[src/rtl/fib_stack_engine_if.sv]
// Handshake and result bus between the board input registers / display driver
// (master side) and the Fibonacci stack engine (slave side).
interface fib_stack_engine_if #(
  parameter int N_W   = 6,
  parameter int RES_W = 16,
  parameter int CNT_W = 16
);
  logic             start;
  logic [N_W-1:0]   n;
  logic             busy;
  logic             done;
  logic             err;
  logic             ovf;
  logic [RES_W-1:0] result;
  logic [CNT_W-1:0] calls;

  modport master (
    output start, n,
    input  busy, done, err, ovf, result, calls
  );

  modport slave (
    input  start, n,
    output busy, done, err, ovf, result, calls
  );
endinterface

[src/rtl/fib_stack_engine.sv]
// Fibonacci engine: evaluates fib(n) by expanding the recursive call tree on an
// explicit operand stack. Leaves (x<2) add x into the result; internal nodes
// push x-1 then x-2 so the smaller operand is processed first, keeping the
// peak stack depth at floor(n/2)+1.
//
// state | meaning
// IDLE  | waiting for start; outputs hold the last run's values
// POP   | stack empty -> DONE, else pop one node and count it
// PUSH1 | push t-1 (abort to ERR if stack full)
// PUSH2 | push t-2 (abort to ERR if stack full)
// DONE  | one-cycle completion pulse
// ERR   | one-cycle completion pulse after a stack overflow abort
module fib_stack_engine #(
  parameter int N_W   = 6,
  parameter int RES_W = 16,
  parameter int CNT_W = 16,
  parameter int DEPTH = 32
) (
  input  logic                clk,
  input  logic                CLR,
  fib_stack_engine_if.slave   bus
);

  localparam int SP_W = $clog2(DEPTH + 1);
  localparam int AW   = (DEPTH > 1) ? $clog2(DEPTH) : 1;

  typedef enum logic [2:0] {
    IDLE  = 3'd0,
    POP   = 3'd1,
    PUSH1 = 3'd2,
    PUSH2 = 3'd3,
    DONE  = 3'd4,
    ERR   = 3'd5
  } state_t;

  state_t           state_q;
  logic [SP_W-1:0]  sp_q;
  logic [N_W-1:0]   t_q;
  logic [RES_W-1:0] result_q;
  logic [CNT_W-1:0] calls_q;
  logic             err_q;
  logic             ovf_q;

  // Operand storage is deliberately not reset; only the pointer is.
  logic [N_W-1:0]   stack_q [DEPTH];

  logic             full;
  logic             empty;
  logic [AW-1:0]    rd_idx;
  logic [N_W-1:0]   top;
  logic             wr_en;
  logic [AW-1:0]    wr_idx;
  logic [N_W-1:0]   wr_data;

  assign full   = (sp_q == SP_W'(DEPTH));
  assign empty  = (sp_q == '0);
  assign rd_idx = AW'(sp_q - SP_W'(1));
  assign top    = stack_q[rd_idx];

  // Stack write port: seed on an accepted start, children on the push states.
  always_comb begin
    wr_en   = 1'b0;
    wr_idx  = AW'(sp_q);
    wr_data = bus.n;
    case (state_q)
      IDLE: begin
        if (bus.start) begin
          wr_en  = 1'b1;
          wr_idx = '0;
        end
      end
      PUSH1: begin
        if (!full) begin
          wr_en   = 1'b1;
          wr_data = t_q - N_W'(1);
        end
      end
      PUSH2: begin
        if (!full) begin
          wr_en   = 1'b1;
          wr_data = t_q - N_W'(2);
        end
      end
      default: ;
    endcase
  end

  // Stack array update.
  always_ff @(posedge clk) begin
    if (wr_en) stack_q[wr_idx] <= wr_data;
  end

  // Main sequencer with pointer, result, call counter and sticky flags.
  always_ff @(posedge clk or negedge CLR) begin
    if (!CLR) begin
      state_q  <= IDLE;
      sp_q     <= '0;
      t_q      <= '0;
      result_q <= '0;
      calls_q  <= '0;
      err_q    <= 1'b0;
      ovf_q    <= 1'b0;
    end else begin
      case (state_q)
        IDLE: begin
          if (bus.start) begin
            sp_q     <= SP_W'(1);
            result_q <= '0;
            calls_q  <= '0;
            err_q    <= 1'b0;
            ovf_q    <= 1'b0;
            state_q  <= POP;
          end
        end
        POP: begin
          if (empty) begin
            state_q <= DONE;
          end else begin
            sp_q <= sp_q - SP_W'(1);
            if (calls_q != '1) calls_q <= calls_q + CNT_W'(1);
            if (top < N_W'(2)) begin
              // Leaf: only x==1 contributes; saturate instead of wrapping.
              if (top == N_W'(1)) begin
                if (&result_q) ovf_q    <= 1'b1;
                else           result_q <= result_q + RES_W'(1);
              end
            end else begin
              t_q     <= top;
              state_q <= PUSH1;
            end
          end
        end
        PUSH1: begin
          if (full) begin
            err_q   <= 1'b1;
            state_q <= ERR;
          end else begin
            sp_q    <= sp_q + SP_W'(1);
            state_q <= PUSH2;
          end
        end
        PUSH2: begin
          if (full) begin
            err_q   <= 1'b1;
            state_q <= ERR;
          end else begin
            sp_q    <= sp_q + SP_W'(1);
            state_q <= POP;
          end
        end
        DONE:    state_q <= IDLE;
        ERR:     state_q <= IDLE;
        default: state_q <= IDLE;
      endcase
    end
  end

  assign bus.busy   = (state_q != IDLE);
  assign bus.done   = (state_q == DONE) || (state_q == ERR);
  assign bus.err    = err_q;
  assign bus.ovf    = ovf_q;
  assign bus.result = result_q;
  assign bus.calls  = calls_q;

endmodule

[src/flat_wrapper.sv]
// flat-port wrapper written by rule: the top's interface ports become plain ports
module fib_stack_engine_flat 
#(
  parameter int N_W   = 6,
  parameter int RES_W = 16,
  parameter int CNT_W = 16,
  parameter int DEPTH = 32
)
  (clk, CLR, bus_start, bus_n, bus_busy, bus_done, bus_err, bus_ovf, bus_result, bus_calls);
  fib_stack_engine_if #(.N_W(N_W), .RES_W(RES_W), .CNT_W(CNT_W)) bus_i ();
  input  logic clk;
  input  logic CLR;
  input wire logic [$bits(bus_i.start)-1:0] bus_start;
  input wire logic [$bits(bus_i.n)-1:0] bus_n;
  output wire logic [$bits(bus_i.busy)-1:0] bus_busy;
  output wire logic [$bits(bus_i.done)-1:0] bus_done;
  output wire logic [$bits(bus_i.err)-1:0] bus_err;
  output wire logic [$bits(bus_i.ovf)-1:0] bus_ovf;
  output wire logic [$bits(bus_i.result)-1:0] bus_result;
  output wire logic [$bits(bus_i.calls)-1:0] bus_calls;
  assign bus_i.start = bus_start;
  assign bus_i.n = bus_n;
  assign bus_busy = bus_i.busy;
  assign bus_done = bus_i.done;
  assign bus_err = bus_i.err;
  assign bus_ovf = bus_i.ovf;
  assign bus_result = bus_i.result;
  assign bus_calls = bus_i.calls;
  fib_stack_engine #(.N_W(N_W), .RES_W(RES_W), .CNT_W(CNT_W), .DEPTH(DEPTH)) u_core (.clk(clk), .CLR(CLR), .bus(bus_i));
endmodule
[config.mk]
export PLATFORM = ihp-sg13g2
export DESIGN_NAME = fib_stack_engine_flat
export DESIGN_NICKNAME = d
export VERILOG_FILES = /design/src/rtl/fib_stack_engine_if.sv /design/src/rtl/fib_stack_engine.sv /design/src/flat_wrapper.sv
export SDC_FILE = /design/constraint.sdc
export NUM_CORES = 1
export LEC_CHECK = 0
export BUFFER_PORTS_ARGS = -buffer_cell sg13g2_buf_1
export CORE_MARGIN = 20
export CORE_UTILIZATION = 60
export CTS_CLUSTER_SIZE = 8
export DETAILED_ROUTE_END_ITERATION = 10
export PLACE_DENSITY_LB_ADDON = 0.3
export SYNTH_ARGS = -nofsm -noshare
export SYNTH_HDL_FRONTEND = slang
export SYNTH_SLANG_ARGS = --single-unit
[constraint.sdc]
create_clock -name clk -period 2.1 [get_ports clk]
set_input_delay 0.42 -clock clk [delete_from_list [all_inputs] [get_ports clk]]
set_output_delay 0.42 -clock clk [all_outputs]
set_load 0.01 [all_outputs]
== After elaboration in Yosys (flattened, before gate mapping) ==
Memory sizes are Yosys's and may differ from the RTL's.
Cells that the tools add are included.
Cells by class
  add/subtract/negate cells: 6
  $lt $le $gt $ge: 1
  div/mod/pow operators: 0
  equal/unequal tests: 18
  multipliers: 0
  mux-type cells: 37
  reductions and logical operators: 16
  bitwise gates (word level): 2
  shift operators: 0
Operators by type and width (number)
  2-to-1 mux 16 bit: 7
  one-hot mux 16 bit (2 select lines): 2
  adder 16 x 1 -> 16 bit, second input constant: 2
  2-to-1 mux 6 bit: 5
  one-hot mux 6 bit (3 select lines): 1
  != test 16 bit, second input constant: 1
  AND reduction 16 bit: 1
  2-to-1 mux 3 bit: 5
  one-hot mux 3 bit (4 select lines): 1
  one-hot mux 6 bit (2 select lines): 1
  AND reduction 6 bit: 2
  subtractor 6 x 1 -> 6 bit, second input constant: 2
  2-to-1 mux 1 bit: 10
  2-to-1 mux 5 bit: 2
  != test 2 x 1 -> 1 bit, second input constant: 5
  != test 2 bit, second input constant: 4
  AND reduction 4 bit: 2
  adder 6 x 1 -> 6 bit, second input constant: 1
  == test 3 x 2 -> 1 bit, second input constant: 2
  == test 3 bit, second input constant: 2
  == test 6 x 1 -> 1 bit, second input constant: 1
  == test 6 bit, second input constant: 1
  logical NOT 6 bit: 1
  less-than comparator 6 x 2 -> 1 bit, second input constant: 1
  12 further kinds: 18
Storage, ports and cells
  bits of input ports: 9
  bits in latches: 0
  memories kept: 1
  memory bits (read-only): 0
  register bits after elaboration: 49
  memory bits (writable): 192
Memories
  u_core.stack_q: depth 32, width 6, rd ports 1, clocked after Yosys merged registers in 0, wr ports 1, line fib_stack_engine.sv:45  | logic [N_W-1:0] stack_q [DEPTH];

== Depth between registers and ports, before layout ==
Gate-level depths: netlist of run 1.
An unclocked memory read counts as a cell.
  depth in word-level cells: 7
  depth in mapped cells: 15
  gate-level depth less buffers: 9

== Worst setup path after synthesis of run 1 ==
Ideal clock, no wire load.
  kind: register -> register
  start point: reg u_core.result_q[0], in the netlist u_core.bus.result[0]
  end point: reg u_core.result_q[5], in the netlist u_core.bus.result[5]
  buffers on the path: 5
  stages on the path, launching flop included: 15
  required time: 1974 ps
  path slack: 364 ps
  data arrival time: 1610 ps
  cells stage by stage: dfrbpq_1 buf_2 and3_1 and4_1 buf_2 and3_2 nand4_1 o21ai_1 nor2_1 and4_1 buf_4 or2_1 buf_8 buf_8 o21ai_1
On the way
  cells in the longest elaborated chain, start to end: 6
RTL lines
  start, declared: line fib_stack_engine.sv:39  | logic [RES_W-1:0] result_q;
  start signal, assigned: line fib_stack_engine.sv:125  | else result_q <= result_q + RES_W'(1);
  adder 16 x 1 -> 16 bit: line fib_stack_engine.sv:125
  2-to-1 mux 16 bit: line fib_stack_engine.sv:124  | if (&result_q) ovf_q <= 1'b1;
  2-to-1 mux 16 bit: line fib_stack_engine.sv:123  | if (top == N_W'(1)) begin
  2-to-1 mux 16 bit: line fib_stack_engine.sv:121  | if (top < N_W'(2)) begin
  2-to-1 mux 16 bit: line fib_stack_engine.sv:116  | if (empty) begin
  one-hot mux 16 bit (2 select lines): line fib_stack_engine.sv:104  | case (state_q)
Several ways; a longest one is shown, not always the timed one. The select of a mux whose other input is x is not followed.
A chain may end at the register's enable or synchronous reset.

== Worst setup path after layout of run 1 ==
  start point: reg u_core.sp_q[2]
  end point: reg u_core.t_q[0]
On the way
  cells in the longest elaborated chain, start to end: 5
RTL lines
  start, declared: line fib_stack_engine.sv:37  | logic [SP_W-1:0] sp_q;
  start signal, assigned: line fib_stack_engine.sv:119  | sp_q <= sp_q - SP_W'(1);
  start signal, assigned: line fib_stack_engine.sv:138  | sp_q <= sp_q + SP_W'(1);
  start signal, assigned: line fib_stack_engine.sv:147  | sp_q <= sp_q + SP_W'(1);
  subtractor 6 x 1 -> 6 bit: line fib_stack_engine.sv:57  | assign rd_idx = AW'(sp_q - SP_W'(1));
  memory (32 x 6 bit)
  less-than comparator 6 x 2 -> 1 bit: line fib_stack_engine.sv:121
  NOT 1 bit (no line)
  AND reduction 3 bit (no line)
  end signal, assigned: line fib_stack_engine.sv:128  | t_q <= top;
  end, declared: line fib_stack_engine.sv:38  | logic [N_W-1:0] t_q;
Several ways; a longest one is shown, not always the timed one.

==> impl_results.md, run 1 <==
- Well Taps: 0
- Worst-case clock buffer depth: 3
- Starting utilization of the core area: 61.2%
- Die ar.: 0.0540 mm^2
- Count of state elements after synthesis: roughly 240
- Classification of the worst-slack hold path: reg2reg
- Arr. time, crit path: 2230 ps
- Worst reg-to-reg setup slack: 40 ps
- Clk Latency, worst-skew pair: 290 ps
- Proportion of layout cells with a drive suffix above 1: 7.07%
- Top-level port count: 45
- Static leakage: 819 nW
- Pin count of the biggest net entering global routing: 9
- Number of levels the H-tree was split into: 3
- Count of pins over their slew limit: 0
- Hold Path Cell Cnt: 2
- Count of cell types in the netlist: 35
- CTS Root Buffer Type: buf_8
- Clock Sinks: 241
- Count of TritonRoute iterations in the first routing pass: 5
- Data required, critical path: 2270 ps
- Area fraction of the dominant cell type after synthesis: 53.2%
- Final clock skew: 10.3 ps
- GR Util All Layers: 10.5%
- Number of max-fanout violations in the final report: 0
- Remaining design rule violation count: 0
- Average wire per standard cell: ~30 um
- Startpoint of the worst hold path: u_core.stack_q[5][2]$_DFFE_PP_
- Maximum clock rate: 486 MHz
- Post-CTS clock slew at the launch and capture registers of the worst setup and hold paths: 30 ps
- Critical path start-end classification: reg2reg
- Number of buffers added by the clock tree synthesis step: 40
- Die outline height: 232 um
- Worst Hold End: u_core.stack_q[5][2]$_DFFE_PP_
- Setup violators final: 0
- CP endpoint kind: register
- Final critical-path share of the clock period: a little over nine tenths
- Sequential-to-total area share from yosys stat: a little over half
- DRC violation total after the first TritonRoute iteration: 627
- Antenna cell count: 0
- Critical-path maximum fanout: 8
- Cell count after synthesis: between 1000 and 1500
- Port Buf Inserts: 44
- Max IR drop VDD: between 20 and 25 mV
- Worst path max stage delay: 260 ps
- Cell area power density: between 700 and 800 mW/mm^2
- Total wirelength of the detailed-routed design: 43600 um
- Yosys synthesis warning count: 1
- Slowest-stage cell, CP: dfrbpq_1
- Vias in the first global route: about 9400
- Initial antenna violation count: 0
- Hold-fix buffers, CTS: 0
- Dominant register cell in the synthesized netlist: dfrbpq_1
- Fin nets: 1479
- Mean Syn Cell Area: 19.3 um^2
- Cell breakdown of the critical path: buf_1 -> buf_1 -> o21ai_1 -> a21oi_1 -> or2_1 -> o21ai_1 -> a22oi_1 -> buf_2 -> buf_1 -> a221oi_1 -> nand3_1 -> and2_1 -> mux2_1
- Number of hold violations in the final report: 0
- Area growth from synthesis to layout: 16.8%
- Cell Rows: 50
- Max-cap violations: 0
- Global-route wire length before repair: 66700 um
- Most common library cells after synthesis: dfrbpq_1 (241), mux2_1 (202), o21ai_1 (109), nor2_1 (77), a21oi_1 (68)
- Top cell by count, worst path: buf_1
- Run status: finished, final reports clean
- Vias after detailed routing: roughly 9400
- Post-detailed-route via-to-cell ratio: between 6 and 7
- Type of element launching the critical path: register
- Inst Count DP: 1420
- Final HPWL from detailed placement: 32700 um
- R2R Path End: u_core.t_q[0]$_DFFE_PN0P_
- Final cell area excluding filler cells: 0.0259 mm^2
- Worst reg2reg path depth: 13
- R2R Path Start: u_core.sp_q[2]$_DFFE_PN0P_
- Post-layout min period: ~2100 ps
- Cell taking the most area after synthesis: dfrbpq_1
- Library cell with the highest instance count after synthesis: dfrbpq_1
- Instance area at placement: 0.0241 mm^2
- Area contributors post-synth: dfrbpq_1 (53%), mux2_1 (17%), o21ai_1 (4.5%)
- Setup TNS: 0 ps
- Actual transition at the worst max-transition pin: 517 ps
- Placer's final routability congestion estimate: 0.522
- Grt total ovfl: 0
- Detail Route Antenna Nets: 0
- Tightest hold margin: 305 ps
- Cell area after synthesis: 0.0222 mm^2
- Placeable Area: about 0.036 mm^2
- Overall die width: 232 um
- CTS tree: done
- Headroom to the max-slew limit: 79.4%
- Number of non-filler instances in the completed layout: roughly 1500
## kinds of logic after synthesis
logic type             Yosys count  share of synthesized area (%)
AO/OA/AOI/OAI                  250                           11.4
XOR/XNOR                         9                          0.589
buffers and inverters          137                           5.18
flip-flops                     241                           53.2
multiplexers                   210                           17.9
other                            1                         0.0327
AND/OR/NAND/NOR                301                           11.7
## placed cells by master, fill, tap and decap left out, types with 13 or more instances in the layout
cell,count
nor2_1,77
buf_1,148
a21oi_1,68
inv_1,37
nand2b_1,41
a221oi_1,22
nand3_1,19
o21ai_1,109
mux2_1,200
buf_16,33
a21o_1,15
dfrbpq_1,239
tiehi,192
a22oi_1,31
and2_1,24
buf_2,30
nor3_1,15
buf_8,15
nor2b_1,13
nand2_1,67
## worst max-delay path by stage
stage / startpoint / end / slack [ps] / depth (start not counted)
6_report: u_core.sp_q[2]$_DFFE_PN0P_ / u_core.t_q[0]$_DFFE_PN0P_ / 40 / 13
5_1_grt: u_core.sp_q[1]$_DFFE_PN0P_ / u_core.bus.ovf$_DFFE_PN0P_ / -40 / 12
4_1_cts: u_core.sp_q[1]$_DFFE_PN0P_ / u_core.bus.result[13]$_DFFE_PN0P_ / 2 / 11
3_5_place_dp: u_core.sp_q[1]$_DFFE_PN0P_ / u_core.bus.result[0]$_DFFE_PN0P_ / 4 / 11
3_3_place_gp: u_core.sp_q[0]$_DFFE_PN0P_ / u_core.bus.result[0]$_DFFE_PN0P_ / 60 / 11
2_1_floorplan: u_core.bus.result[0]$_DFFE_PN0P_ / u_core.bus.result[5]$_DFFE_PN0P_ / 360 / 14
## cell type report
| cell class | count | area, um^2 |
|---|---|---|
| clock inverters | 1 | 5.44 |
| multi-input cells | 770 | 9260 |
| inverters | 36 | 196 |
| repair buffers | 189 | 1560 |
| tie cells | 192 | 1390 |
| fillers | 1574 | 10400 |
| flip-flops and latches | 241 | 11800 |
| clock buffers | 42 | 1710 |
## worst max-delay path, delay by kind of cell (launching register included)
family / cells / cell delay (ps)
DFF: 1 / 260
and+or+nand+nor: 3 / 360
muxes: 1 / 190
buffers and inverters: 4 / 680
AOI/OAI and AO/OA: 5 / 430
## repair_timing
item                                    4_1_cts  5_1_grt
setup buffers                                 0        8
pin swaps                                     0        7
gates resized for setup                       2       19
endpoints found under the setup margin        9      126
## routing by layer
| layer | wire, um | up-vias | track usage, % |
|---|---|---|---|
| Metal5 | 96 | - | 0 |
| Metal4 | 2320 | 9 | 0.0565 |
| Metal3 | 19100 | 367 | 16.5 |
| Metal2 | 22100 | 4312 | 26.7 |
| Metal1 | - | 4681 | - |
## stage by stage
stage	power, mW	utilization, %	setup slack (ps)
finish	18.5	71.5	43.2
global placement	14.1	66.4	56.4
detailed placement	14.3	66.4	3.98
CTS	18.3	71.2	1.57
floorplan	12.5	-	364
global route	19.2	71.5	-41.6
## registers in the layout (all words and copies together) (netlist names)
signal	count
u_core.stack_q	192
u_core.bus.calls	16
u_core.bus.result	16
u_core.bus.err	1
u_core.bus.ovf	1
u_core.sp_q	6
u_core.t_q	6
u_core.state_q	3
## power by group
group | switching (mW) | internal (mW)
clock network | 1.33 | 2.59
logic | 3.31 | 2.46
registers | 0.596 | 8.17
total | 5.24 | 13.2
(Power assumes the default switching activity.)
==> run 2, diff against run 1 <==
- BUFFER_PORTS_ARGS: -buffer_cell sg13g2_buf_1 -> -buffer_cell sg13g2_buf_2
==> run 2 against run 1 <==
  * Hold slack worse by 12 ps
  * Critical path depth down 4
  * Combinational power about the same
  * Clock power about the same
  * Final area up 0.56%
  * Sequential share of layout area down 0.25 points
  * Power about the same
  * Critical path type unchanged
==> impl_results.md, run 2 (synthesized netlist as in run 1, its figures left out) <==
- Post-placement worst setup slack: 27.7 ps
- Post-CTS clock slew at the launch and capture registers of the worst setup and hold paths: around 30 ps
- Cell breakdown of the critical path: nor4_2 -> buf_2 -> nor2b_1 -> nand2_1 -> nand2_1 -> nor2_1 -> buf_1 -> nor2b_1 -> mux2_1
- Vias after detailed routing: 9211
- Max IR drop VDD: 7.33 mV
- R2R Path End: u_core.stack_q[1][1]$_DFFE_PP_
- Hold-fix buffers, CTS: 0
- Data required, critical path: 2270 ps
- CTS Root Buffer Type: buf_8
- Grt total ovfl: 0
- Worst-case clock buffer depth: 3
- Worst reg2reg path depth: 9
- Slowest-stage cell, CP: nor2b_1
- Metal2 layer wirelength in the final routing: between 20000 and 25000 um
- Actual transition at the worst max-transition pin: ~640 ps
- Metal4 wire length: 1890 um
- Clock Sinks: 241
- Cell area power density: 708 mW/mm^2
- Most frequent cells in the layout: dfrbpq_1 (239), mux2_1 (202), tiehi (192)
- Pin count of the biggest net entering global routing: 9
- Largest delay share family, worst path: simple AND/OR/NAND/NOR gates
- Routed length on Metal3: 18900 um
- Well Taps: 0
- Post-layout min period: 1990 ps
- Utilization after layout: 71.9%
- DRC violation total after the first TritonRoute iteration: 516
- Total wirelength of the detailed-routed design: 42400 um
- Final HPWL from detailed placement: 32600 um
- Busiest layer in global routing: Metal2
- Initial antenna violation count: 0
- Max reg flops: roughly 190
- Number of levels the H-tree was split into: 3
- Count of pins over their slew limit: 0
- Logic depth of the worst setup path including buffers: 9
- Placer's final routability congestion estimate: 0.506
- Count of TritonRoute iterations in the first routing pass: 5
- R2R Path Start: u_core.sp_q[2]$_DFFE_PN0P_
- Top-level port count: 45
- GRT Metal3 Usage: 16.9%
- GR Util All Layers: about a tenth
- Headroom to the max-slew limit: 74.6%
- RSZ-0062 raised after global routing: yes
- Overall die width: 232 um
- CP endpoint kind: register
- Die outline height: 232 um
- Critical path start-end classification: reg2reg
- Maximum clock rate: 501 MHz
- Die ar.: 0.0540 mm^2
- Classification of the worst-slack hold path: reg2reg
- Type of element launching the critical path: register
- Remaining design rule violation count: 0
- Antenna cell count: 0
- Setup TNS: 0 ps
- Fin nets: 1478
- Vias in the first global route: 9425
- Worst Hold End: u_core.bus.err$_DFFE_PN0P_
- Register bank with the most flops: u_core.stack_q
- Port Buf Inserts: 44
- Critical-path maximum fanout: 8
- Metal2 usage: 25.1%
- Static leakage: 817 nW
- Metal4 demand-to-capacity share in global routing: 0.258%
- Number of buffers added by the clock tree synthesis step: 40
- Setup ws final: 106 ps
- Tightest hold margin: 292 ps
- Startpoint of the worst hold path: u_core.bus.err$_DFFE_PN0P_
- Global-route wire length before repair: 65600 um
- Worst reg-to-reg setup slack: 110 ps
- Final clock skew: 13.4 ps
- Buf+Inv Stages, Crit Path: 2
- Starting utilization of the core area: 61.2%
- Number of max-fanout violations in the final report: 0
- Final critical-path share of the clock period: 95.0%
- Run status: finished, final reports clean
- Area growth from synthesis to layout: 17.5%
- Number of hold violations in the final report: 0
- Average wire per standard cell: 28.9 um
- Hold Path Cell Cnt: 2
- Proportion of layout cells with a drive suffix above 1: 10.5%
- Arr. time, crit path: 2160 ps
- Clk Latency, worst-skew pair: approximately 300 ps
- Max-cap violations: 0
- Placeable Area: 0.0363 mm^2
- Worst path max stage delay: 430 ps
- Post-detailed-route via-to-cell ratio: roughly 6.3
- CTS tree: done
- Cell Rows: 50
- Detail Route Antenna Nets: 0
- Most common cell after layout, fill and taps aside: dfrbpq_1
- Setup violators final: 0
[run 2: worst min-delay path, stage by stage (launching register included)]
cell and delay, ps:
dfrbpq_1 180, nand2_1 40, o21ai_1 40
[run 2: worst max-delay path by stage]
stage                                startpoint                          endpoint  slack, ps
6_report             u_core.sp_q[2]$_DFFE_PN0P_    u_core.stack_q[1][1]$_DFFE_PP_        110
5_1_grt              u_core.sp_q[2]$_DFFE_PN0P_    u_core.stack_q[1][1]$_DFFE_PP_         -9
4_1_cts              u_core.sp_q[1]$_DFFE_PN0P_  u_core.bus.result[7]$_DFFE_PN0P_         20
3_5_place_dp         u_core.sp_q[1]$_DFFE_PN0P_  u_core.bus.result[7]$_DFFE_PN0P_         30
3_3_place_gp         u_core.sp_q[1]$_DFFE_PN0P_  u_core.bus.result[0]$_DFFE_PN0P_        100
2_1_floorplan  u_core.bus.result[0]$_DFFE_PN0P_  u_core.bus.result[5]$_DFFE_PN0P_        360
[run 2: layout make-up]
cell class              instances  area (um^2)
tie cells                     192         1390
clock buffers                  42         1710
clock inverters                 1         5.44
inverters                      36          200
flip-flops and latches        241        11800
repair buffers                188         1710
multi-input cells             770         9240
fillers                      1548        10200
[run 2: timing repair]
| item | in CTS | in global routing |
|---|---|---|
| setup buffers | 0 | 4 |
| setup endpoints to repair | 0 | 62 |
| resized for setup | 0 | 18 |
[run 2: per-layer routing]
metal | up-vias | part of all wire [%]
Metal5 | - | 0.20
Metal3 | 341 | 45
Metal2 | 4187 | 51
Metal1 | 4673 | -
Metal4 | 10 | 4.5
[run 2: power breakdown]
| group | internal (mW) | switching, mW | total [mW] |
|---|---|---|---|
| sequential | 8.17 | 0.600 | 8.77 |
| clock | 2.59 | 1.34 | 3.94 |
| combinational | 2.52 | 3.24 | 5.76 |
[run 2: through the flow]
| step | power, mW | cell area, um^2 | cells |
|---|---|---|---|
| final | 18.5 | 26100 | 1470 |
| after CTS | 18.3 | 26000 | 1466 |
| after floorplan | 12.5 | 23600 | 1340 |
| after detailed placement | 14.4 | 24300 | 1423 |
| after global placement | 14.3 | 24300 | 1423 |
| after global routing | 19.3 | 26100 | 1470 |
